$ cat src/rtl/acq_ctrl.sv
// Acquisition command sequencer: filters UART commands, owns rate/point config,
// generates sample strobes and issues TX responses. Optional: ACQ_CTRL_CONTINUOUS_EN.
module acq_ctrl #(
  parameter logic [7:0]  MY_ADDR    = 8'h01,
  parameter logic [15:0] DEF_RATE   = 16'd100,
  parameter logic [15:0] DEF_POINTS = 16'd1024
) (
  input  logic        clk,
  input  logic        rst_n,
  input  logic        i_cmd_en,
  input  logic [2:0]  i_func,
  input  logic [7:0]  i_addr,
  input  logic [15:0] i_rate_conf,
  input  logic        i_rate_conf_en,
  input  logic [15:0] i_point_conf,
  input  logic        i_point_conf_en,
  input  logic        i_tx_ack,
  output logic        o_sample_tick,
  output logic [15:0] o_sample_idx,
  output logic        o_done,
  output logic [1:0]  o_state,
  output logic        o_tx_req,
  output logic [2:0]  o_tx_type,
  output logic [15:0] o_tx_arg,
  output logic        o_err
);

  typedef enum logic [1:0] {
    ST_IDLE = 2'd0,
    ST_RUN  = 2'd1,
    ST_DONE = 2'd2
  } state_t;

  localparam logic [2:0] F_START = 3'd1;
  localparam logic [2:0] F_STOP  = 3'd2;
  localparam logic [2:0] F_DATA  = 3'd3;
  localparam logic [2:0] F_ADDR  = 3'd4;
  localparam logic [2:0] F_STATE = 3'd5;

  state_t      r_state, w_state_nxt;
  logic [15:0] r_rate, r_points, r_rate_cnt, r_count, r_idx;
  logic        r_tick, r_done, r_err;
  logic        r_tx_req;
  logic [2:0]  r_tx_type;
  logic [15:0] r_tx_arg;

  logic w_cmd_ok, w_start, w_stop, w_resp, w_run, w_wrap, w_stop_run;
  logic w_tick, w_last, w_start_ok, w_tx_busy, w_data_ok, w_resp_ok;
  logic w_rate_err, w_point_err, w_err, w_data_ack;

  always_comb begin
    w_cmd_ok    = i_cmd_en && ((i_addr == MY_ADDR) || (i_addr == 8'hFF));
    w_start     = w_cmd_ok && (i_func == F_START);
    w_stop      = w_cmd_ok && (i_func == F_STOP);
    w_resp      = w_cmd_ok && ((i_func == F_DATA) || (i_func == F_ADDR) || (i_func == F_STATE));
    w_run       = (r_state == ST_RUN);
    w_wrap      = w_run && (r_rate_cnt == r_rate - 16'd1);
    w_stop_run  = w_stop && w_run;
    // A STOP landing on a wrap cycle swallows that tick (and any done with it).
    w_tick      = w_wrap && !w_stop_run;
    w_last      = w_tick && (r_count == r_points - 16'd1);
    w_start_ok  = w_start && !w_run;
    w_tx_busy   = r_tx_req && !i_tx_ack;
`ifdef ACQ_CTRL_CONTINUOUS_EN
    w_data_ok   = 1'b0;
`else
    w_data_ok   = (r_state == ST_DONE);
`endif
    w_resp_ok   = w_resp && !w_tx_busy && ((i_func != F_DATA) || w_data_ok);
    w_rate_err  = i_rate_conf_en  && (w_run || (i_rate_conf  == 16'd0));
    w_point_err = i_point_conf_en && (w_run || (i_point_conf == 16'd0));
    w_err       = w_rate_err || w_point_err || (w_start && w_run) || (w_resp && !w_resp_ok);
    w_data_ack  = r_tx_req && i_tx_ack && (r_tx_type == F_DATA);
  end

  always_ff @(posedge clk or negedge rst_n) begin
    if (!rst_n) r_state <= ST_IDLE;
    else        r_state <= w_state_nxt;
  end

  // NOTE: every always_comb output gets a default first so no path infers a latch.
  always_comb begin
    w_state_nxt = r_state;
    unique case (r_state)
      ST_IDLE: if (w_start) w_state_nxt = ST_RUN;
      ST_RUN: begin
        if (w_stop) w_state_nxt = ST_IDLE;
`ifdef ACQ_CTRL_CONTINUOUS_EN
        else if (w_last) w_state_nxt = ST_RUN;
`else
        else if (w_last) w_state_nxt = ST_DONE;
`endif
      end
      ST_DONE: begin
        if (w_start)         w_state_nxt = ST_RUN;
        else if (w_data_ack) w_state_nxt = ST_IDLE;
      end
      default: w_state_nxt = ST_IDLE;
    endcase
  end

  // NOTE: all state, config included, is async-reset so a mid-run reset is immediate.
  always_ff @(posedge clk or negedge rst_n) begin
    if (!rst_n) begin
      r_rate     <= DEF_RATE;
      r_points   <= DEF_POINTS;
      r_rate_cnt <= '0;
      r_count    <= '0;
      r_idx      <= '0;
      r_tick     <= 1'b0;
      r_done     <= 1'b0;
      r_err      <= 1'b0;
      r_tx_req   <= 1'b0;
      r_tx_type  <= '0;
      r_tx_arg   <= '0;
    end else begin
      r_tick <= w_tick;
      r_done <= w_last;
      r_err  <= w_err;

      if (i_rate_conf_en  && !w_rate_err)  r_rate   <= i_rate_conf;
      if (i_point_conf_en && !w_point_err) r_points <= i_point_conf;

      if (w_start_ok) begin
        r_rate_cnt <= '0;
        r_count    <= '0;
      end else if (w_run && !w_stop) begin
        r_rate_cnt <= w_wrap ? 16'd0 : r_rate_cnt + 16'd1;
        if (w_tick) begin
          r_idx   <= r_count;
          r_count <= w_last ? 16'd0 : r_count + 16'd1;
        end
      end

      // A same-cycle ack frees the slot, so the new request simply replaces the old one.
      if (w_resp_ok) begin
        r_tx_req  <= 1'b1;
        r_tx_type <= i_func;
        unique case (i_func)
          F_ADDR:  r_tx_arg <= {8'h00, MY_ADDR};
          F_STATE: r_tx_arg <= {14'b0, r_state};
          default: r_tx_arg <= r_points;
        endcase
      end else if (i_tx_ack) begin
        r_tx_req <= 1'b0;
      end
    end
  end

  always_comb begin
    o_state       = r_state;
    o_sample_tick = r_tick;
    o_sample_idx  = r_idx;
    o_done        = r_done;
    o_err         = r_err;
    o_tx_req      = r_tx_req;
    o_tx_type     = r_tx_type;
    o_tx_arg      = r_tx_arg;
  end

endmodule

$ cat config.mk
export PLATFORM = asap7
export DESIGN_NAME = acq_ctrl
export DESIGN_NICKNAME = d
export VERILOG_FILES = /design/src/rtl/acq_ctrl.sv
export SDC_FILE = /design/constraint.sdc
export NUM_CORES = 1
export LEC_CHECK = 0
export ABC_CLOCK_PERIOD_IN_PS = 470
export BUFFER_PORTS_ARGS = -buffer_cell BUFx4_ASAP7_75t_R
export CORE_ASPECT_RATIO = 0.9
export CORE_MARGIN = 1.5
export CORE_UTILIZATION = 50
export CORNER = TC
export DETAILED_ROUTE_END_ITERATION = 6
export PLACE_DENSITY = 0.7
export REMOVE_ABC_BUFFERS = 1
export SLEW_MARGIN = 0
export SYNTH_ARGS = -nofsm -noshare
export SYNTH_HDL_FRONTEND = slang
export SYNTH_SLANG_ARGS = --single-unit
$ cat constraint.sdc
# times in ps, capacitances in fF
create_clock -name clk -period 470 [get_ports clk]
set_input_delay 23.5 -clock clk [delete_from_list [all_inputs] [get_ports clk]]
set_output_delay 23.5 -clock clk [all_outputs]
set_load 1 [all_outputs]
### Word level (Yosys, flattened, before mapping)

Index checks and enable logic that the tools add are counted.

| storage, ports and cells | value |
|---|---|
| logic and storage cells | 96 |
| bits in registers | 105 |
| output and inout port bits | 41 |
| input port bits | 49 |

| cells by class | value |
|---|---|
| bitwise logic cells | 1 |
| reductions and logical operators | 47 |
| $add $sub $neg | 4 |
| equal/unequal tests | 16 |
| muxes and demuxes | 16 |

Operators by type and width:

| cell | count |
|---|---|
| 16-bit 2-to-1 mux | 7 |
| 16-bit by 1-bit adder with 16-bit output, second input constant | 2 |
| 16-bit equality test | 2 |
| 16-bit zero test | 2 |
| 16-bit case mux with 2 select lines | 1 |
| 16-bit by 1-bit subtractor with 16-bit output, second input constant | 2 |
| 1-bit logical AND | 21 |
| 2-bit 2-to-1 mux | 5 |
| 3-bit by 2-bit equality test with 1-bit output, second input constant | 3 |
| 1-bit logical OR | 9 |
| 3-bit by 2-bit inequality test with 1-bit output, second input constant | 3 |
| 8-bit by 1-bit equality test with 1-bit output, second input constant | 1 |
| 8-bit equality test, second input constant | 1 |
| 1-bit zero test | 8 |
| 3-bit equality test, second input constant | 2 |
| 2-bit case mux with 3 select lines | 1 |
| 3-bit AND reduction | 2 |
| 2-bit nonzero test | 3 |
| 3-bit by 1-bit equality test with 1-bit output, second input constant | 1 |
| 2-bit by 1-bit equality test with 1-bit output, second input constant | 1 |
| 2-bit equality test, second input constant | 1 |
| 2-bit zero test | 1 |
| 1-bit 2-to-1 mux | 2 |
| 2-bit inequality test, second input constant | 1 |
| 2 further kinds | 2 |

### Logic depth before layout (Yosys ltp)

Gate-level depths: netlist (run 1).

| logic depth | value |
|---|---|
| depth in word-level cells | 12 |
| mapped depth | 12 |
| mapped depth without buffers | 9 |

### Worst setup path after synthesis (run 1)

No wires, ideal clock.

| timing | value |
|---|---|
| kind | reg-to-reg |
| start point | register r_rate[6] |
| end point | register r_count[15] |
| required time | 441.4 ps |
| arrival | 387.3 ps |
| cell stages (with the launch flop) | 12 |
| setup time | 28.6 ps |
| slack | 54.1 ps |
| clock period less this slack | 415.9 ps |
| path buffers | 3 |
| cells stage by stage | DFFASRHQNx1 -> AND4x1 -> BUFx6f -> AND5x1 -> AND4x1 -> OR3x1 -> AND5x2 -> BUFx6f -> NOR2x1 -> BUFx3 -> OR3x1 -> AOI21x1 |

| on the way | value |
|---|---|
| cells in the longest elaborated chain, start to end | 9 |
| elaborated cells between the ends (all ways) | 11 |
| those cells by class | add/sub: 1; eq/ne: 1; mux: 4; reduce/logical: 5 |

Ends and longest elaborated chain:

| item | line | source |
|---|---|---|
| start, declared | 41 | `logic [15:0] r_rate, r_points, r_rate_cnt, r_count, r_idx;` |
| start signal, assigned | 121 | `if (i_rate_conf_en && !w_rate_err) r_rate <= i_rate_conf;` |
| 16-bit by 1-bit subtractor with 16-bit output (*) | 57 | `w_wrap = w_run && (r_rate_cnt == r_rate - 16'd1);` |
| 16-bit equality test (*) | 57 |  |
| 1-bit logical AND (*) | 57 |  |
| 1-bit logical AND (*) | 60 | `w_tick = w_wrap && !w_stop_run;` |
| 1-bit logical AND | 61 | `w_last = w_tick && (r_count == r_points - 16'd1);` |
| 16-bit 2-to-1 mux | 131 | `r_count <= w_last ? 16'd0 : r_count + 16'd1;` |
| 16-bit 2-to-1 mux | 129 | `if (w_tick) begin` |
| 16-bit 2-to-1 mux | 127 | `end else if (w_run && !w_stop) begin` |
| 16-bit 2-to-1 mux | 124 | `if (w_start_ok) begin` |
| end signal, assigned | 131 |  |
| end, declared | 41 |  |

Every way passes the cells marked *; elsewhere a longest branch is shown, timed or not. The select of a mux whose other input is x is not followed.
A chain may end at the register's enable or synchronous reset.

### Final worst setup path (run 1)

| timing | value |
|---|---|
| start point | register r_rate[5] |
| end point | register r_count[13] |

Same word-level chain as after synthesis.

==> impl_summary.md, run 1 <==
Outcome
The flow ran to the end, and the final reports show no timing, DRC or antenna violations.

Timing
Setup repair after global routing left no endpoint under its margin. The sum of negative setup slack is 0 ps. The achievable clock frequency is 2.30 GHz. Headroom to the max-slew limit came out at 25.5%. The actual transition at the worst max-transition pin is 238 ps. Setup violations remaining at the end of the flow were counted as 0. The least setup slack across all paths after layout is 35.0 ps. Between clock sinks in the finished design, the worst skew comes to 6.45 ps. The final count of hold timing violations came to 0. Subtracting the final worst setup slack from the clock period gives 435 ps. The number of pins exceeding their max-slew limit in the final report is 0.

After layout, the worst path uses 92.6% of the clock period.

Finish
The post-layout net count is 987. Cells fill 62.7% of the core in the end. After filler insertion, the fill cell instance count of the layout stands at 992. Cells with a size suffix above 1 make up 38.6% of the layout.

The finished layout holds 1039 standard cells, fillers aside. The number of diodes added for antenna fixing is 0. Relative to the synthesized area, the layout overhead comes to 23.1%.

The register area is 39.8 µm². The multi-input combinational cells in the finished layout cover a total of 50.2 µm².

Global route
In the global route stage, overall resource usage came out at 8.73%. The maximum number of pins on one net before global-route repair is 75. The first-pass GRT wire length is 3.29 mm.

The number of global-route vias before repair is 6800. After global routing the overflow that remains totals 0.

Yosys
Summing the areas of all and, or, nand and nor instances in the mapped netlist gives 25.8% of the synthesized area. The proportion of synthesized chip area in sequential cells is 41.3%. The synthesized netlist devotes 17.5% of its cell area to compound gates. The adder and majority gate portion of the synthesized area is 0%.

The cell area after synthesis is 96.3 µm². The synthesized netlist contains 36 unique library cells. The mean area per synthesized cell is 0.142 µm². The dominant combinational cell family by area after synthesis is simple AND/OR/NAND/NOR gates. The xor/xnor share of the synthesized area is 8.84%. The gate count of the mapped netlist is 677. For this run, the number of Yosys warnings is 1.

The register bit count reported by yosys is 105.

Floorplan
The floorplan step set the die height to 16.2 µm. The number of standard-cell rows in the floorplan is 48. The core region is 189 µm². Pin placement for this block handled 90 I/O pins. The starting density of the core is 51.0%.

The floorplan step set the die width to 17.6 µm. The die area is 285 µm².

Detailed routing
The total iterations of the first detailed-routing run is 4. The sum of M3 wire segment lengths after detailed routing is 1.07 mm. The total wirelength of the detailed-routed design is 2.02 mm.

Once detail routing completed, the nets flagged for antenna violations numbered 0. The routed layout has 7194 vias. Using the TritonRoute via totals, the vias-per-cell ratio works out to 6.92. The M2 routed wirelength after detailed routing is 739 µm. After detailed routing, the average wire length per cell comes to 1.95 µm.

Wire segments on M4 add up to 151 µm in the final route. After detailed routing, no signal wire sits above M5. After the first detailed-routing iteration, the DRC count stood at 121.

In the routed design, unresolved DRC markers number 0.

Placement
After detailed placement, the design holds a cell count of 952. The count of buffers inserted at the top-level ports is 89. The pre-CTS setup slack is 41.2 ps. At the end of routability-driven placement, the weighted congestion stood at 0.588. Summed over all nets, the half-perimeter wirelength after detailed placement is 1.56 mm.

Setup path
The critical path in this run is classified as flip-flop to flip-flop. The most numerous cell type found on the critical path is AND4x1_ASAP7_75t_R. The nature of the critical path startpoint is a flip-flop.

On the worst path, the slowest cell contributes a delay of 78 ps. The critical path goes through AND4x1 -> AND5x1 -> AND4x1 -> OR3x1 -> AND5x1 -> AO21x1 -> AND4x1 -> OA211x2. At the worst endpoint, the required time is 523 ps. The endpoint arrival time on the critical path is 488 ps. In this run the worst path has a maximum fanout of 10.

STA classifies the critical path endpoint as a flip-flop. Among all stages on the critical path, the largest delay is contributed by DFFASRHQNx1_ASAP7_75t_R.

Clocking
For the worst-skew pair, the clock arrives at the later sink with an insertion delay of 70 ps. CTS built an H-tree with a depth of 3. The count of cells resized by post-cts repair is 0. Clock-pin slew was measured on the worst setup and hold paths at 32 ps.

The clock net in this run drives a total of 105 sinks. The buffer levels on the longest clock path is 2. The number of buffers inserted to repair setup after CTS is 0. The cell sitting at the root of the clock tree is a BUFx4_ASAP7_75t_R. TritonCTS built the clock tree. The total CTS buffers is 9.

Pwr
Across the VDD grid, the largest voltage drop is 2.36 mV. The total power is 684 µW. The power per cell area is 5770 mW/mm². The leakage power figure is 101 nW.

Flow run
Max-cap violations in this run came to 0.

Min path
The worst hold path belongs to the class input port to flip-flop.
[cell usage in the layout, fill, tap and decap left out, types with 29 or more instances in the layout]
master | netlist | final
BUFx4_ASAP7_75t_R | 0 | 98
OAI21x1_ASAP7_75t_R | 39 | 39
OA21x2_ASAP7_75t_R | 53 | 53
BUFx2_ASAP7_75t_R | 24 | 71
OR3x1_ASAP7_75t_R | 40 | 40
NAND2x1_ASAP7_75t_R | 56 | 56
AND3x1_ASAP7_75t_R | 38 | 38
DFFASRHQNx1_ASAP7_75t_R | 105 | 105
AO21x1_ASAP7_75t_R | 29 | 29
TIEHIx1_ASAP7_75t_R | 1 | 105
INVx1_ASAP7_75t_R | 76 | 76
AND2x2_ASAP7_75t_R | 31 | 31
[per-layer routing]
| layer | up-vias | GRT usage (%) |
|---|---|---|
| M7 | - | 0 |
| M6 | 0 | 0 |
| M5 | 0 | 2.13 |
| M4 | 66 | 2.28 |
| M3 | 352 | 18.8 |
| M2 | 4022 | 19.0 |
| M1 | 2754 | - |
[cell families after synthesis]
group | Yosys count
DFF | 105
and+or+nand+nor | 256
buffers and inverters | 110
other | 1
xor gates and xnor gates | 53
AOI/OAI and AO/OA | 152
[metrics by stage]
| stage | cell area [µm²] | hold slack [ps] |
|---|---|---|
| 2_1_floorplan | 98.0 | -3.17 |
| 3_3_place_gp | 112 | 56.2 |
| 3_5_place_dp | 112 | 56.0 |
| 4_1_cts | 118 | 3.43 |
| 5_1_grt | 118 | 1.44 |
| 6_report | 118 | 5.99 |
[layout make-up]
class                      count  area share (%)
tap                           96            2.36
inverter                      77            2.85
timing repair buffer         179            13.5
tie                          105            3.88
sequential                   105            33.6
clock buffer                  10           0.923
clock inverter                 6           0.517
multi-input combinational    461            42.4
[sequential cells by signal, indices dropped and copies added, names as in the netlist]
signal,count
o_sample_idx,16
o_tx_arg,16
r_count,16
r_points,16
r_rate,16
r_rate_cnt,16
o_tx_type,3
o_state,2
o_done,1
o_err,1
o_sample_tick,1
o_tx_req,1
[critical path: cells and delay by family (launching register included)]
kind / cells / cell delay [ps]
flops: 1 / 78
compound gates: 2 / 60
simple gates: 6 / 280
[final timing paths]
check                      cells past startpoint  slack [ps]                     start                        to
setup / recovery                               8          35     r_rate[5]$_DFFE_PN1P_   r_count[13]$_DFFE_PN0P_
hold / removal                                 3           6            i_rate_conf_en           o_err$_DFF_PN0_
setup reg to reg                               8          35     r_rate[5]$_DFFE_PN1P_   r_count[13]$_DFFE_PN0P_
hold reg to reg                                1          54  o_tx_arg[11]$_DFFE_PN0P_  o_tx_arg[11]$_DFFE_PN0P_
max in group asynchronous                      4         327                     rst_n    o_state[0]$_DFFE_PN0P_
min in group asynchronous                      3           7                     rst_n   o_tx_arg[8]$_DFFE_PN0P_
[repair_timing]
action	in CTS	in global routing
hold buffers	71	0
setup endpoints to repair	0	0
endpoints found under the hold margin	76	0
[power breakdown]
group / internal, mW / switching, mW / total, mW
Clock: 0.0498 / 0.0971 / 0.147
Combinational: 0.141 / 0.108 / 0.249
Sequential: 0.244 / 0.0437 / 0.288
[cell usage after synthesis]
| library cell | n | area, µm² |
|---|---|---|
| AND2x2_ASAP7_75t_R | 31 | 2.71 |
| AND3x1_ASAP7_75t_R | 38 | 3.32 |
| AND4x1_ASAP7_75t_R | 26 | 2.65 |
| AND4x2_ASAP7_75t_R | 1 | 0.117 |
| AND5x1_ASAP7_75t_R | 13 | 1.52 |
| AND5x2_ASAP7_75t_R | 3 | 0.875 |
| AO21x1_ASAP7_75t_R | 29 | 2.54 |
| AO222x2_ASAP7_75t_R | 1 | 0.175 |
| AO32x1_ASAP7_75t_R | 1 | 0.117 |
| AOI211x1_ASAP7_75t_R | 2 | 0.350 |
| AOI21x1_ASAP7_75t_R | 8 | 0.933 |
| BUFx2_ASAP7_75t_R | 24 | 1.75 |
| BUFx3_ASAP7_75t_R | 3 | 0.262 |
| BUFx4f_ASAP7_75t_R | 2 | 0.233 |
| BUFx6f_ASAP7_75t_R | 4 | 0.583 |
| DFFASRHQNx1_ASAP7_75t_R | 105 | 39.8 |
| INVx1_ASAP7_75t_R | 76 | 3.32 |
| INVx2_ASAP7_75t_R | 1 | 0.0583 |
| NAND2x1_ASAP7_75t_R | 56 | 4.90 |
| NAND3x1_ASAP7_75t_R | 5 | 0.802 |
| NOR2x1_ASAP7_75t_R | 12 | 1.05 |
| NOR2x2_ASAP7_75t_R | 1 | 0.146 |
| NOR3x1_ASAP7_75t_R | 3 | 0.481 |
| OA211x2_ASAP7_75t_R | 12 | 1.40 |
| OA21x2_ASAP7_75t_R | 53 | 5.41 |
| OA22x2_ASAP7_75t_R | 2 | 0.292 |
| OA31x2_ASAP7_75t_R | 5 | 1.09 |
| OAI21x1_ASAP7_75t_R | 39 | 4.55 |
| OR2x2_ASAP7_75t_R | 7 | 0.612 |
| OR3x1_ASAP7_75t_R | 40 | 3.50 |
| OR4x1_ASAP7_75t_R | 11 | 1.12 |
| OR5x1_ASAP7_75t_R | 9 | 1.05 |
| TIEHIx1_ASAP7_75t_R | 1 | 0.0437 |
| XNOR2x1_ASAP7_75t_R | 1 | 0.175 |
| XNOR2x2_ASAP7_75t_R | 26 | 4.17 |
| XOR2x2_ASAP7_75t_R | 26 | 4.17 |
No activity file was read; power rests on OpenSTA's default activity.
==> inputs of run 2 (changes only) <==
--- a/config.mk
+++ b/config.mk
@@ -5,7 +5,7 @@
 export SDC_FILE = /design/constraint.sdc
 export NUM_CORES = 1
 export LEC_CHECK = 0
-export ABC_CLOCK_PERIOD_IN_PS = 470
+export ABC_CLOCK_PERIOD_IN_PS = 510
 export BUFFER_PORTS_ARGS = -buffer_cell BUFx4_ASAP7_75t_R
 export CORE_ASPECT_RATIO = 0.9
 export CORE_MARGIN = 1.5
==> constraint.sdc (replaced) <==
# times in ps, capacitances in fF
create_clock -name clk -period 510 [get_ports clk]
set_input_delay 25.5 -clock clk [delete_from_list [all_inputs] [get_ports clk]]
set_output_delay 25.5 -clock clk [all_outputs]
set_load 1 [all_outputs]
==> impl_summary.md, run 2 (synthesis results as in run 1) <==
Pwr
The clock share of power is 21.1% (-0.4 points). The cell internal power dissipation was 396 µW (-9.1%). The switching power is 230 µW (-7.5%).

The total power is 626 µW (-8.5%). The combinational cell fraction of total power is 36.2% (-0.3 points). The part of the power in registers was 42.7% (+0.6 points). The leakage power figure is 99.0 nW (-2.0%). The power per cell area is 5310 mW/mm² (-8.0%).

The largest voltage drop on the vdd net is 1.84 mV (-22%). The proportion of total power due to net switching is 36.7% (+0.40 points).

Timing
Setup repair after global routing left no endpoint under its margin. The minimum hold slack is 5.64 ps (-0.347 ps). The period utilization is 95.7% (+3.1 points).

The number of pins exceeding their max-slew limit in the final report is 0 (unchanged). The final count of negative-setup-slack endpoints is 0 (unchanged). The sum of negative setup slack was 0 ps (unchanged). The actual transition at the worst max-transition pin is 255 ps (+16.5 ps).

The worst max-slew margin expressed relative to the limit is 20.3% (-5.2 points). The final critical delay including setup and external delays is 488 ps (+53.1 ps). The achievable clock frequency came to 2.05 GHz (-11%). The final count of hold timing violations is 0 (unchanged).

The worst clock skew is 5.73 ps (-0.721 ps).

Setup path
Walking the worst path, the cells encountered are AND4x1 -> AND5x1 -> AND4x1 -> OR3x1 -> AND5x2 -> BUFx3 -> AND4x2 -> NOR2x2 -> OA211x2. The buffering stage count on the worst path with inverters included is 1 (+1). The endpoint identified for the worst register-to-register timing path is r_count[13]$_DFFE_PN0P_. The classification of the worst setup path is flip-flop to flip-flop. The maximum fanout along the worst path is 18 (+8). Counting stages on the worst path, the most repeated cell is AND4x1_ASAP7_75t_R. The worst setup path is captured at a flip-flop.

The kind of cell with the highest combined delay along the critical path is simple AND/OR/NAND/NOR gates. The worst setup path is launched from a flip-flop. The endpoint arrival time on the critical path is 554 ps (+66 ps). The slack of the worst reg-to-reg path came to 22 ps (-13 ps). The data required time at the worst endpoint came to 576 ps (+52 ps).

The largest individual stage delay along the critical path comes from the cell DFFASRHQNx1_ASAP7_75t_R. The maximum single-stage delay on the critical path is 80 ps (+3 ps). The number of cells traversed by the worst register-to-register path is 9 (+1). In this run the critical register-to-register path is launched from r_rate[3]$_DFFE_PN0P_.

Finish
The layout overhead on the synthesized area is 22.4%. The non-filler instance count after layout is 1031 (-0.77%). The cell area after layout came to 118 µm² (-0.54%). In the layout the commonest cells are 105 x DFFASRHQNx1_ASAP7_75t_R, 105 x TIEHIx1_ASAP7_75t_R, 98 x BUFx4_ASAP7_75t_R, 76 x INVx1_ASAP7_75t_R, 73 x BUFx2_ASAP7_75t_R. The number of diodes added for antenna fixing is 0 (unchanged). The post-layout net count was 979 (-0.81%). The ratio of cells with drive above 1 in the final layout is 38.1% (-0.53 points).

Placement
The area of placed instances was 111 µm² (-0.76%). The number of placed instances with taps included is 943 (-0.95%). The count of buffers inserted at the top-level ports is 89 (unchanged). The half-perimeter wire length after detailed placement is 1.52 mm (-2.6%).

The global placement routability congestion is 0.566 (-3.8%).

Detailed routing
The total DRC errors in the routed layout was 0 (unchanged). The detail-routed via count per cell is 6.97 (+0.64%). The total iterations of the first detailed-routing run is 4 (unchanged). The wire length per cell is 1.96 µm (+0.73%). The total wirelength of the detailed-routed design is 2.02 mm (about the same). The number of DRC markers after the initial detailed-route iteration is 124 (+2.5%). The total vias in the final route is 7184 (-0.14%). The number of antenna-violating nets in the routed design is 0 (unchanged).

Global route
The total global-route track usage was 8.66% (-0.070 points). The first-pass GRT wire length came to 3.25 mm (-1.3%). The number of global-route vias before repair was 6742 (-0.85%). The remaining global-route overflow is 0 (unchanged). The maximum number of pins on one net before global-route repair is 49 (-35%).

Min path
The startpoint of the worst hold path is i_rate_conf_en. The end of the worst hold path is o_err$_DFF_PN0_. The cell depth of the worst hold path was 3 (unchanged). The path class of the lowest-slack min-delay path is input port to flip-flop.

Floorplan
The core outline area is 189 µm² (unchanged). The number of I/O pins was 90 (unchanged). The die outline height is 16.2 µm (unchanged).

The width of the die is 17.6 µm (unchanged). The starting density of the core is 51.0% (unchanged). The die area is 285 µm² (unchanged).

The number of standard-cell rows in the floorplan is 48 (unchanged).

Clocking
The root buffer cell is BUFx4_ASAP7_75t_R. The clock insertion delay at the later pin of the skew report came to 70 ps (about the same). The total CTS buffers came to 9 (unchanged). The buffer levels on the longest clock path was 2 (unchanged). TritonCTS built the clock tree. The clock-pin slew reported for the worst setup and hold paths after clock tree synthesis is 33 ps (about the same). The count of cells resized by post-cts repair is 0 (unchanged). The H-tree level count is 3 (unchanged).

The clock sink count was 105 (unchanged).

Flow run
The number of violations of the max-capacitance limit is 0 (unchanged).

Outcome
The run finished with clean final reports.
==> run 2: changes by cell type in the layout (fill, tap and decap cells not counted), sizes merged <==
cell,before,now
BUF,189,181
CKINVDC,0,1
INV,83,82
==> run 2: worst min-delay path, delay by kind of cell <==
family	cells	cell delay (ps)
compound gates	1	27
buf+inv	2	41
==> run 2: stage by stage <==
step                util, %  setup slack, ps
floorplan                 -            -19.3
global placement       58.6             42.8
detailed placement     58.6             31.6
CTS                    62.4             26.4
global route           62.4             9.47
finish                 62.4             21.9
==> run 2: worst max-delay path by stage <==
stage	from	to	slack (ps)	cells past startpoint
6_report	r_rate[3]$_DFFE_PN0P_	r_count[13]$_DFFE_PN0P_	22	9
5_1_grt	r_rate[3]$_DFFE_PN0P_	r_count[3]$_DFFE_PN0P_	9	9
4_1_cts	r_rate[3]$_DFFE_PN0P_	r_count[3]$_DFFE_PN0P_	26	9
3_5_place_dp	r_rate[3]$_DFFE_PN0P_	r_count[13]$_DFFE_PN0P_	32	9
3_3_place_gp	r_rate[3]$_DFFE_PN0P_	r_count[13]$_DFFE_PN0P_	43	9
2_1_floorplan	r_rate[0]$_DFFE_PN0P_	r_count[15]$_DFFE_PN0P_	-19	8
==> run 2: cell type report <==
cell class | instances | area, µm²
clock buffer | 10 | 0.991
sequential | 105 | 39.8
inverter | 77 | 3.38
timing repair buffer | 171 | 15.2
tie | 105 | 4.59
tap | 96 | 2.80
multi-input combinational | 461 | 50.2
clock inverter | 6 | 0.846
fill | 989 | 71.1
==> run 2: routing by layer <==
| layer | wire (µm) | up-vias | track usage [%] |
|---|---|---|---|
| M1 | - | 2738 | - |
| M2 | 764 | 3979 | 19.5 |
| M3 | 1030 | 401 | 18.0 |
| M4 | 170 | 66 | 2.28 |
| M5 | 57 | 0 | 2.34 |
| M6 | 0 | 0 | 0 |
| M7 | 0 | - | 0 |
==> run 2: power by group through the flow <==
stage | logic [mW] | registers [mW] | clock network (mW)
final | 0.226 | 0.267 | 0.132
after global routing | 0.236 | 0.270 | 0.141
after CTS | 0.226 | 0.267 | 0.134
after detailed placement | 0.217 | 0.273 | 0
after global placement | 0.213 | 0.273 | 0
after floorplan | 0.175 | 0.269 | 0
==> run 2: timing repair <==
action / 4_1_cts / 5_1_grt
endpoints found under the hold margin: 91 / 0
hold buffers: 72 / 0
endpoints found under the setup margin: 0 / 0
setup buffers: 0 / 0
